`src/rtl/alu_issue_ctrl.sv`:
```
// Credit-gated command/response feeder for a pipelined ALU; accept->issue 1 cycle, issue->rsp_valid_o ALU_LAT+1 cycles.
// Backpressure: cmd_ready_o drops on a full command FIFO; issue stalls once in-flight plus pending responses fill the response FIFO.

module alu_issue_fifo #(
   parameter int W     = 8,
   parameter int DEPTH = 4,
   parameter int AW    = $clog2(DEPTH)
) (
   input  logic         clk,
   input  logic         rst_n,
   input  logic         push,
   input  logic [W-1:0] wdat,
   input  logic         pop,
   output logic [W-1:0] rdat,
   output logic [AW:0]  count
);
   logic [W-1:0]  mem [DEPTH];
   logic [AW-1:0] wptr;
   logic [AW-1:0] rptr;

   always_ff @(posedge clk or negedge rst_n) begin
      if (!rst_n) begin
         wptr  <= '0;
         rptr  <= '0;
         count <= '0;
      end else begin
         if (push) wptr <= wptr + 1'b1;
         if (pop)  rptr <= rptr + 1'b1;
         if (push && !pop)      count <= count + 1'b1;
         else if (pop && !push) count <= count - 1'b1;
      end
   end

   always_ff @(posedge clk) begin
      if (push) mem[wptr] <= wdat;
   end

   // Storage is not reset, so the head is forced to zero while empty.
   assign rdat = (count != '0) ? mem[rptr] : '0;
endmodule

module alu_issue_ctrl #(
   parameter int WIDTH     = 8,
   parameter int OP_W      = 2,
   parameter int CMD_DEPTH = 4,
   parameter int RSP_DEPTH = 4,
   parameter int ALU_LAT   = 1
) (
   input  logic             clk,
   input  logic             rst_n,
   input  logic             cmd_valid_i,
   output logic             cmd_ready_o,
   input  logic [WIDTH-1:0] cmd_a_i,
   input  logic [WIDTH-1:0] cmd_b_i,
   input  logic [OP_W-1:0]  cmd_op_i,
   output logic [WIDTH-1:0] alu_a_o,
   output logic [WIDTH-1:0] alu_b_o,
   output logic [OP_W-1:0]  alu_op_o,
   input  logic [WIDTH-1:0] alu_result_i,
   output logic             rsp_valid_o,
   input  logic             rsp_ready_i,
   output logic [WIDTH-1:0] rsp_result_o,
   output logic [OP_W-1:0]  rsp_op_o,
   output logic             busy_o
);
   localparam int CW = $clog2(CMD_DEPTH) + 1;
   localparam int RW = $clog2(RSP_DEPTH) + 1;
   localparam int SW = RW + $clog2(ALU_LAT + 1) + 1;

   typedef struct packed {
      logic [OP_W-1:0]  op;
      logic [WIDTH-1:0] a;
      logic [WIDTH-1:0] b;
   } cmd_t;

   typedef struct packed {
      logic [OP_W-1:0]  op;
      logic [WIDTH-1:0] result;
   } rsp_t;

   logic               run_q;
   cmd_t               cmd_wdat;
   cmd_t               cmd_head;
   logic [CW-1:0]      cmd_count;
   logic               cmd_push;
   logic               issue;
   rsp_t               rsp_wdat;
   rsp_t               rsp_head;
   logic [RW-1:0]      rsp_count;
   logic               rsp_pop;
   logic               cap_vld;
   logic [ALU_LAT-1:0] pipe_vld;
   logic [OP_W-1:0]    pipe_op [ALU_LAT];
   logic [SW-1:0]      inflight;

   // Holds off command acceptance until the first clock after reset release.
   always_ff @(posedge clk or negedge rst_n) begin
      if (!rst_n) run_q <= 1'b0;
      else        run_q <= 1'b1;
   end

   assign cmd_ready_o = run_q && (cmd_count != CW'(CMD_DEPTH));
   assign cmd_push    = cmd_valid_i && cmd_ready_o;
   assign cmd_wdat    = '{op: cmd_op_i, a: cmd_a_i, b: cmd_b_i};

   alu_issue_fifo #(
      .W     ($bits(cmd_t)),
      .DEPTH (CMD_DEPTH)
   ) u_cmd_fifo (
      .clk   (clk),
      .rst_n (rst_n),
      .push  (cmd_push),
      .wdat  (cmd_wdat),
      .pop   (issue),
      .rdat  (cmd_head),
      .count (cmd_count)
   );

   // Every in-flight op owns a response slot, so capture can never overflow.
   assign inflight = SW'($countones(pipe_vld));
   assign issue    = (cmd_count != '0) && ((inflight + SW'(rsp_count)) < SW'(RSP_DEPTH));

   always_ff @(posedge clk or negedge rst_n) begin
      if (!rst_n) begin
         pipe_vld <= '0;
         for (int i = 0; i < ALU_LAT; i++) pipe_op[i] <= '0;
         alu_a_o  <= '0;
         alu_b_o  <= '0;
         alu_op_o <= '0;
      end else begin
         pipe_vld[0] <= issue;
         pipe_op[0]  <= cmd_head.op;
         for (int i = 1; i < ALU_LAT; i++) begin
            pipe_vld[i] <= pipe_vld[i-1];
            pipe_op[i]  <= pipe_op[i-1];
         end
         if (issue) begin
            alu_a_o  <= cmd_head.a;
            alu_b_o  <= cmd_head.b;
            alu_op_o <= cmd_head.op;
         end
      end
   end

   assign cap_vld  = pipe_vld[ALU_LAT-1];
   assign rsp_wdat = '{op: pipe_op[ALU_LAT-1], result: alu_result_i};

   alu_issue_fifo #(
      .W     ($bits(rsp_t)),
      .DEPTH (RSP_DEPTH)
   ) u_rsp_fifo (
      .clk   (clk),
      .rst_n (rst_n),
      .push  (cap_vld),
      .wdat  (rsp_wdat),
      .pop   (rsp_pop),
      .rdat  (rsp_head),
      .count (rsp_count)
   );

   assign rsp_valid_o  = (rsp_count != '0);
   assign rsp_pop      = rsp_valid_o && rsp_ready_i;
   assign rsp_result_o = rsp_head.result;
   assign rsp_op_o     = rsp_head.op;
   assign busy_o       = (cmd_count != '0) || (inflight != '0) || (rsp_count != '0);

   a_no_rsp_overflow: assert property (@(posedge clk) disable iff (!rst_n)
      cap_vld |-> (rsp_count != RW'(RSP_DEPTH)));
endmodule

```
`config.mk`:
```
export PLATFORM = ihp-sg13g2
export DESIGN_NAME = alu_issue_ctrl
export DESIGN_NICKNAME = d
export VERILOG_FILES = /design/src/rtl/alu_issue_ctrl.sv
export SDC_FILE = /design/constraint.sdc
export NUM_CORES = 1
export LEC_CHECK = 0
export BUFFER_PORTS_ARGS = -buffer_cell sg13g2_buf_2
export CAP_MARGIN = 5
export CORE_MARGIN = 24
export CORE_UTILIZATION = 56
export DETAILED_ROUTE_END_ITERATION = 12
export PLACE_DENSITY = 0.88
export SLEW_MARGIN = 25
export SYNTH_ARGS = -nofsm -noshare
export SYNTH_HDL_FRONTEND = slang
export SYNTH_SLANG_ARGS = --single-unit
```
`constraint.sdc`:
```
create_clock -name clk -period 2.8 [get_ports clk]
set_input_delay 0.42 -clock clk [delete_from_list [all_inputs] [get_ports clk]]
set_output_delay 0.42 -clock clk [all_outputs]
set_load 0.01 [all_outputs]
```
==> flow_metrics.tcl, run 1 <==
set metrics [dict create \
    status "finished with violations" \
    violations "max-fanout violations" \
    grt_pass1_vias 4393 \
    slew_headroom_pct 82.2 \
    drive_above_1_share_pct 18.9 \
    finClkSkew_ps 11.0 \
    drv_fanout 1 \
    cap_violations 0 \
    wl_mm 20.5 \
    synth_area_mm2 0.0121 \
    cts_tree "built" \
    cp-start-kind "flop" \
    clkSinkCount 148 \
    wl_metal4_um 467 \
    detail_route.wl_per_cell_um 31.2 \
    period_share_pct 69.7 \
    drt_iter0_drc 145 \
    final_cell_mix "dfrbpq_1 (148), mux2_1 (123), tiehi (113)" \
    ant_nets 0 \
    clk_pin_slew_ps 20 \
    rsz0062_at_grt "false" \
    wl_metal2_mm 11.5 \
    highest_layer "Metal4" \
    antenna_found_initial 0 \
    grt_pass1_wl_mm 31.5 \
    grt_remaining_overflow 0 \
    fmax_mhz 512 \
    remaining_drc_errors 0 \
    path_class "reg2out" \
    ys_types 33 \
    rows 38 \
    yosysWarnings 1 \
    drt_first_pass_iters 4 \
    regToRegSetupSlack_ps 1210 \
    arrival_ps 1530 \
    final_max_slew_viol_count 0 \
    cts_max_path_buffers 3 \
    ir_drop_mv 5.72 \
    globalplace.congestion 0.471 \
    dieHeight_um 195 \
    port_buffers 60 \
    dieWidth_um 195 \
    hold_buffers 0 \
    core_region_area_mm2 0.0210 \
    syn2layout_area_growth_pct 22.0 \
    power.density_mw_per_mm2 632 \
    crit_path_end_kind "output pin" \
    post-cts-setup-buffer-count 0 \
    grt_max_degree 17 \
    vias_per_cell 6.11 \
    track_usage_pct 7.28 \
    leakagePower_nw 529 \
    ys_ff_latch 148 \
    period_needed_ps 1950 \
    synth_ff_type "dfrbpq_1" \
    nWellTaps 0 \
    ios 61 \
    worst-path-max-fanout 8 \
    crit_required_ps 2380 \
    root_buffer "buf_8" \
    post_cts_resized 0 \
    vias 3999 \
    finalSetupTns_ps 0 \
    fin_nets 675 \
    diodes 0 \
    initial_utilization_pct 57.4 \
    cts_made_buffers 49 \
    die_area_mm2 0.0379 \
    final_common_cell "dfrbpq_1" \
    min-delay-path-class "in2reg" \
    setup_violations 0 \
    place_hpwl_mm 13.9 \
    h-tree-depth 5 \
    syn_area_per_cell_um2 28.7 \
    worstMarginPinSlew_ps 446 \
    wl_metal3_mm 8.54 \
    clk_latency_ps 370 \
    yosysSeqAreaShare_pct 60.1 \
    finalPower_mw 9.31 \
    syn-instance-count 420 \
    hold_violations 0 \
]
## worst max-delay path, stage by stage (launching register included)
cell	delay (ps)
dfrbpq_1	370
buf_1	320
mux4_1	300
and2_1	80
buf_2	80
## metrics by stage
step / area [um^2] / cells / util (%) / hold WS (ps) / worst slack [ps]
floorplan: 12900 / 532 / - / 285 / 1570
global placement: 13200 / 594 / 62.6 / 299 / 1100
detailed placement: 13200 / 594 / 62.6 / 304 / 1030
CTS: 14700 / 655 / 70.0 / 246 / 822
global route: 14700 / 655 / 70.0 / 245 / 750
finish: 14700 / 655 / 70.0 / 264 / 847
## registers in the layout, summed over array words and instances, names as in the netlist, 2 cells and up
| name | flops |
|---|---|
| u_cmd_fifo.mem | 72 |
| u_rsp_fifo.mem | 40 |
| alu_a_o | 8 |
| alu_b_o | 8 |
| u_cmd_fifo.count | 3 |
| u_rsp_fifo.count | 3 |
| alu_op_o | 2 |
| pipe_op | 2 |
| u_cmd_fifo.rptr | 2 |
| u_cmd_fifo.wptr | 2 |
| u_rsp_fifo.rptr | 2 |
| u_rsp_fifo.wptr | 2 |
## logic make-up (layout without fill, tap and decap cells)
group	Yosys count	count (layout)	synth area share, %
AO/OA/AOI/OAI	16	16	1.41
buffers and inverters	36	159	4.41
flip-flops	148	148	60.1
XOR/XNOR	9	9	1.08
multiplexers	160	160	28.8
AND/OR/NAND/NOR	50	50	4.12
other	1	113	0.0602
## final cells by class
type                       count  area [um^2]
clock buffer                  49         1500
fill                         803         6300
sequential                   148         7250
clock inverter                12         65.3
tie                          113          820
inverter                       6         32.7
timing repair buffer          92          777
multi-input combinational    235         4280
## worst paths after layout
kind | from | end | cells after the start
min | alu_result_i[3] | u_rsp_fifo.mem[3][3]$_DFFE_PP_ | 2
max reg2reg | u_cmd_fifo.count[1]$_DFFE_PN0P_ | alu_b_o[7]$_DFFE_PN0P_ | 6
min in group asynchronous | rst_n | alu_b_o[1]$_DFFE_PN0P_ | 1
min reg2reg | alu_a_o[0]$_DFFE_PN0P_ | alu_a_o[0]$_DFFE_PN0P_ | 1
max in group asynchronous | rst_n | alu_a_o[2]$_DFFE_PN0P_ | 3
max | u_rsp_fifo.rptr[0]$_DFFE_PN0P_ | rsp_op_o[1] | 4
## per-layer routing
| layer | vias up | track usage [%] |
|---|---|---|
| Metal3 | 80 | 11.0 |
| Metal2 | 1892 | 19.0 |
| Metal4 | 0 | 0 |
| Metal1 | 2027 | - |
| Metal5 | - | 0 |
## power by group
part           total (mW)  switching, mW  internal (mW)
Sequential           4.71          0.434           4.27
Clock                2.45          0.745           1.71
Combinational        2.15          0.781           1.37
## synthesized netlist by cell type, types with 4 or more instances
| cell | number | area (um^2) |
|---|---|---|
| mux2_2 | 9 | 180 |
| nand2_1 | 5 | 36.3 |
| buf_4 | 4 | 58.1 |
| buf_16 | 4 | 181 |
| mux2_1 | 123 | 2230 |
| inv_1 | 6 | 32.7 |
| dfrbpq_1 | 148 | 7250 |
| buf_1 | 7 | 50.8 |
| o21ai_1 | 4 | 36.3 |
| mux4_1 | 28 | 1070 |
| a21oi_1 | 6 | 54.4 |
| nor2_1 | 4 | 29.0 |
| nand3b_1 | 5 | 63.5 |
| buf_2 | 10 | 90.7 |
| buf_8 | 5 | 118 |
| nand3_1 | 8 | 72.6 |
| xnor2_1 | 6 | 87.1 |
| and2_1 | 12 | 109 |
Power figures use the tool's default switching activity.
==> inputs of run 2 (changes only) <==
--- a/config.mk
+++ b/config.mk
@@ -8,9 +8,9 @@
 export BUFFER_PORTS_ARGS = -buffer_cell sg13g2_buf_2
 export CAP_MARGIN = 5
 export CORE_MARGIN = 24
-export CORE_UTILIZATION = 56
+export CORE_UTILIZATION = 53
 export DETAILED_ROUTE_END_ITERATION = 12
-export PLACE_DENSITY = 0.88
+export PLACE_DENSITY = 0.87
 export SLEW_MARGIN = 25
 export SYNTH_ARGS = -nofsm -noshare
 export SYNTH_HDL_FRONTEND = slang
==> constraint.sdc (replaced) <==
create_clock -name clk -period 1.72 [get_ports clk]
set_input_delay 0.258 -clock clk [delete_from_list [all_inputs] [get_ports clk]]
set_output_delay 0.258 -clock clk [all_outputs]
set_load 0.01 [all_outputs]
==> run 2 against run 1 <==
Compared with the run above: the run still ends with max-fanout violations unresolved; core utilization is 3.5 points lower; via count is 0.68% lower; cell count is 0.46% higher; first-iteration DRC count is 46% higher.
==> flow_metrics.tcl, run 2 (synthesis gave the netlist of run 1 again) <==
set metrics [dict create \
    final_common_cell "dfrbpq_1" \
    combPwrFrac_pct 23.3 \
    grt_pass1_vias 4401 \
    worstMarginPinSlew_ps 349 \
    place_hpwl_mm 14.5 \
    cts_made_buffers 49 \
    nFillCells 922 \
    ir_drop_mv 7.69 \
    grt_max_degree 17 \
    top_register "u_cmd_fifo.mem" \
    grt_pass1_wl_mm 31.8 \
    rsz0062_at_grt "false" \
    largestRegisters "u_cmd_fifo.mem (72), u_rsp_fifo.mem (40)" \
    p_clk_share_pct 26.3 \
    nWellTaps 0 \
    ant_nets 0 \
    slew_headroom_pct 86.1 \
    internal-power_mw 12.0 \
    worst-path-max-fanout 7 \
    min-delay-path-class "in2reg" \
    largest_reg_flops 72 \
    arrival_ps 1360 \
    antenna_found_initial 0 \
    crit_required_ps 1460 \
    die_area_mm2 0.0396 \
    crit_path_end_kind "output pin" \
    finalPower_mw 15.1 \
    grt_remaining_overflow 0 \
    hold_violations 0 \
    dieHeight_um 199 \
    remaining_drc_errors 0 \
    fin_nets 678 \
    p_sw_share_pct 20.9 \
    port_buffers 60 \
    final_cell_mix "dfrbpq_1 (148), mux2_1 (123), tiehi (113)" \
    dieWidth_um 199 \
    cap_violations 0 \
    core_region_area_mm2 0.0222 \
    drt_iter0_drc 212 \
    path_class "reg2out" \
    ios 61 \
    initial_utilization_pct 54.3 \
    violations "max-fanout violations" \
    status "finished with violations" \
    power.density_mw_per_mm2 1020 \
    track_usage_pct 7.18 \
    finClkSkew_ps 10.7 \
    drt_first_pass_iters 4 \
    leakagePower_nw 596 \
    vias 3972 \
    drv_fanout 1 \
    rows 39 \
    diodes 0 \
    cp-start-kind "flop" \
    fmax_mhz 618 \
    cts_max_path_buffers 3 \
    drive_above_1_share_pct 20.2 \
    clk_latency_ps 370 \
    clk_pin_slew_ps 30 \
    vias_per_cell 6.04 \
    root_buffer "buf_8" \
    p_sw_mw 3.17 \
    final_max_slew_viol_count 0 \
    syn2layout_area_growth_pct 22.5 \
    h-tree-depth 5 \
    finalSetupTns_ps 0 \
    detail_route.wl_per_cell_um 30.9 \
    period_share_pct 94.0 \
    seqPwrFrac_pct 50.5 \
    cts_tree "built" \
    period_needed_ps 1620 \
    globalplace.congestion 0.510 \
    setup_violations 0 \
    wl_mm 20.4 \
    clkSinkCount 148 \
]
==> run 2: cell count changes in the layout (fill, tap and decap cells not counted) <==
| cell | delta |
|---|---|
| buf_4 | +2 |
| or3_2 | +1 |
| buf_1 | -5 |
| buf_2 | +6 |
| or3_1 | -1 |
==> run 2: critical path, cell delays in order (launching register included) <==
cell and delay (ps):
dfrbpq_1 320, buf_4 240, mux4_1 270, and2_1 90, buf_2 80
==> run 2: layout make-up <==
class / instances / area (um^2) / share of cell area (%)
Tie cell: 113 / 820 / 5.55
Clock inverter: 12 / 65.3 / 0.442
Multi-Input combinational cell: 235 / 4280 / 29.0
Sequential cell: 148 / 7250 / 49.1
Timing Repair Buffer: 95 / 824 / 5.58
Clock buffer: 49 / 1500 / 10.2
Inverter: 6 / 32.7 / 0.221
==> run 2: final timing paths <==
check	from	to	slack, ps	cells past startpoint
setup / recovery	u_rsp_fifo.rptr[0]$_DFFE_PN0P_	rsp_op_o[0]	100	4
hold reg to reg	alu_b_o[2]$_DFFE_PN0P_	alu_b_o[2]$_DFFE_PN0P_	310	1
min in group asynchronous	rst_n	pipe_op[1]$_DFF_PN0_	250	2
setup reg to reg	u_cmd_fifo.count[0]$_DFFE_PN0P_	u_cmd_fifo.mem[0][12]$_DFFE_PP_	420	5
max in group asynchronous	rst_n	u_rsp_fifo.rptr[1]$_DFFE_PN0P_	1170	3
hold / removal	cmd_a_i[3]	u_cmd_fifo.mem[0][11]$_DFFE_PP_	110	2
==> run 2: what timing repair did <==
item                                    in CTS  in global routing
resized for setup                            0                  1
setup buffers                                0                  0
hold buffers                                 0                  0
endpoints found under the setup margin       0                  2
==> run 2: layer usage <==
layer / vias up / part of all wire (%) / routed length [um] / track usage, %
Metal5: - / 0 / 0 / 0
Metal4: 0 / 2.6 / 531 / 0.225
Metal3: 86 / 41 / 8250 / 10.6
Metal2: 1837 / 57 / 11600 / 18.9
Metal1: 2049 / - / - / -
==> run 2: stage by stage <==
step,instances,hold WS (ps),instance area [um^2],utilization [%],setup WS [ps]
after floorplan,532,285,12900,-,656
after global placement,597,302,13200,59.4,415
after detailed placement,597,310,13200,59.4,364
after CTS,658,82.1,14800,66.5,69.6
after global routing,658,70.1,14800,66.5,11.7
final,658,107,14800,66.5,103
==> run 2: power by group through the flow <==
stage                     registers [mW]  logic, mW  clock network (mW)
after floorplan                     7.39       2.83                   0
after global placement              7.58       3.41                   0
after detailed placement            7.67       3.50                   0
after CTS                           7.66       3.56                4.00
after global routing                7.78       3.81                4.18
final                               7.64       3.52                3.97
==> inputs of run 3 (changes only) <==
--- a/config.mk
+++ b/config.mk
@@ -5,6 +5,7 @@
 export SDC_FILE = /design/constraint.sdc
 export NUM_CORES = 1
 export LEC_CHECK = 0
+export ABC_AREA = 1
 export BUFFER_PORTS_ARGS = -buffer_cell sg13g2_buf_2
 export CAP_MARGIN = 5
 export CORE_MARGIN = 24
==> run 3 against run 2 <==
Compared with the run above: die area rose by 2.5%; clock power barely moved; cell count rose by 48%; synthesized area rose by 3.4%; first-iteration DRC count rose by 57%; total power rose by 1.2%; clock skew fell by 2.5 ps; combinational power rose by 7.1%; wire length rose by 13%; largest power group unchanged; the flow still finishes with violations (max-fanout violations).
==> flow_metrics.tcl, run 3 <==
set metrics [dict create \
    antenna_found_initial 0 \
    cap_violations 0 \
    h-tree-depth 5 \
    hold_violations 0 \
    finalPower_mw 15.3 \
    internal-power_mw 11.3 \
    synth_top_area_share_pct 58.1 \
    rsz0062_at_grt "false" \
    ys_types 21 \
    post_cts_resized 0 \
    violations "max-fanout violations" \
    detail_route.wl_per_cell_um 23.5 \
    clk_pin_slew_ps 30 \
    syn-instance-count 721 \
    crit_path_end_kind "output pin" \
    dieHeight_um 201 \
    hold-worst-slack_ps 137 \
    clkSinkCount 148 \
    rows 39 \
    path_class "reg2out" \
    period_needed_ps 1580 \
    drt_iter0_drc 332 \
    clk_latency_ps 370 \
    grt_remaining_overflow 0 \
    crit_required_ps 1460 \
    largestRegisters "u_cmd_fifo.mem (72), u_rsp_fifo.mem (40)" \
    worstMarginPinSlew_ps 323 \
    fin_nets 995 \
    period_share_pct 91.7 \
    leakagePower_nw 582 \
    syn_area_per_cell_um2 17.3 \
    cts_made_buffers 49 \
    cp-start-kind "flop" \
    synth_area_mm2 0.0125 \
    crit_buf_inv 3 \
    yosys.area.top_type "dfrbpq_1" \
    grt_pass1_vias 5453 \
    initial_utilization_pct 55.2 \
    ios 61 \
    dp.cells 914 \
    finClkSkew_ps 8.24 \
    drt_first_pass_iters 5 \
    nWellTaps 0 \
    synth_ff_type "dfrbpq_1" \
    remaining_drc_errors 0 \
    core_region_area_mm2 0.0226 \
    ys_top_cells_by_area "dfrbpq_1 (58%), o21ai_1 (13%), nand2_1 (6.9%), a21oi_1 (3.3%), inv_1 (3.1%)" \
    vias 5534 \
    fmax_mhz 634 \
    place_hpwl_mm 16.1 \
    crit_path_start "u_rsp_fifo.count[0]$_DFFE_PN0P_" \
    ir_drop_mv 17.3 \
    path_cells "nor2_1, nand2_1, inv_1, buf_1, a21oi_1, buf_2" \
    cp_top_family "buffers and inverters" \
    synth_common_cells "o21ai_1 (174), dfrbpq_1 (148), nand2_1 (119)" \
    final_common_cell "o21ai_1" \
    finalNonFillerCells 975 \
    power.density_mw_per_mm2 1010 \
    p_sw_mw 4.02 \
    grt_max_degree 17 \
    ys_ff_latch 148 \
    grt_pass1_wl_mm 35.9 \
    diodes 0 \
    seqPwrFrac_pct 49.4 \
    top_register "u_cmd_fifo.mem" \
    syn2layout_area_growth_pct 21.9 \
    globalplace.congestion 0.491 \
    drv_fanout 1 \
    hold_buffers 0 \
    finalSetupTns_ps 0 \
    yosysWarnings 1 \
    cts_tree "built" \
    final_max_slew_viol_count 0 \
    yosysSeqAreaShare_pct 58.1 \
    status "finished with violations" \
    cts_max_path_buffers 3 \
    setup_violations 0 \
    root_buffer "buf_8" \
    crit_slowest_cell "dfrbpq_1" \
    drive_above_1_share_pct 13.6 \
    p_sw_share_pct 26.2 \
    min-delay-path-class "in2async" \
    dieWidth_um 201 \
    p_clk_share_pct 26.0 \
    wl_mm 22.9 \
    post-cts-setup-buffer-count 0 \
    track_usage_pct 7.77 \
    worst-path-max-fanout 8 \
    arrival_ps 1320 \
    combPwrFrac_pct 24.6 \
    port_buffers 60 \
    synth_most_common_cell "o21ai_1" \
    r2r-start "u_cmd_fifo.count[0]$_DFFE_PN0P_" \
    slew_headroom_pct 87.1 \
    slowest_delay_ps 210 \
    ant_nets 0 \
    largest_reg_flops 72 \
    die_area_mm2 0.0406 \
    vias_per_cell 5.68 \
    final_cell_mix "o21ai_1 (174), dfrbpq_1 (148), nand2_1 (119)" \
]
-- run 3: per-layer routing --
metal | vias up | routed length, um | global-route usage [%]
Metal3 | 183 | 9440 | 11.4
Metal2 | 2486 | 12500 | 20.6
Metal1 | 2865 | - | -
Metal5 | - | 0 | 0
Metal4 | 0 | 946 | 0.0442
-- run 3: cells by family after synthesis --
group	after synthesis	share of synthesized area [%]
other	1	0.0582
xor gates and xnor gates	11	1.28
AOI/OAI and AO/OA	219	15.9
and+or+nand+nor	208	13.3
DFF	148	58.1
muxes	18	2.62
buffers and inverters	116	8.69
-- run 3: power groups by stage --
stage	registers (mW)	clock network (mW)	logic, mW
2_1_floorplan	7.41	0	2.68
3_3_place_gp	7.54	0	3.50
3_5_place_dp	7.58	0	3.67
4_1_cts	7.58	4.01	3.77
5_1_grt	7.70	4.17	4.22
6_report	7.58	3.98	3.77
-- run 3: final timing paths --
path | to | slack (ps) | cells after the start
worst min-delay path | u_cmd_fifo.wptr[0]$_DFFE_PN0P_ | 140 | 1
max in group asynchronous | pipe_op[0]$_DFF_PN0_ | 1150 | 3
worst max register to register | u_cmd_fifo.mem[2][8]$_DFFE_PP_ | 280 | 9
min in group clk | u_cmd_fifo.mem[0][6]$_DFFE_PP_ | 140 | 3
worst min register to register | u_cmd_fifo.mem[2][5]$_DFFE_PP_ | 290 | 2
worst max-delay path | rsp_result_o[4] | 140 | 6
-- run 3: area by class of cell --
type	count	area, um^2
Clock buffer	49	1500
Tie cell	113	820
Multi-Input combinational cell	456	4130
Clock inverter	12	65.3
Timing Repair Buffer	127	1060
Sequential cell	148	7250
Inverter	70	381
Fill cell	994	7370
-- run 3: per-stage QoR --
step                utilization, %  area (um^2)  setup slack [ps]
floorplan                        -        13300               716
global placement              60.4        13600               430
detailed placement            60.4        13600               372
CTS                           67.4        15200               140
global route                  67.4        15200              17.4
finish                        67.4        15200               142
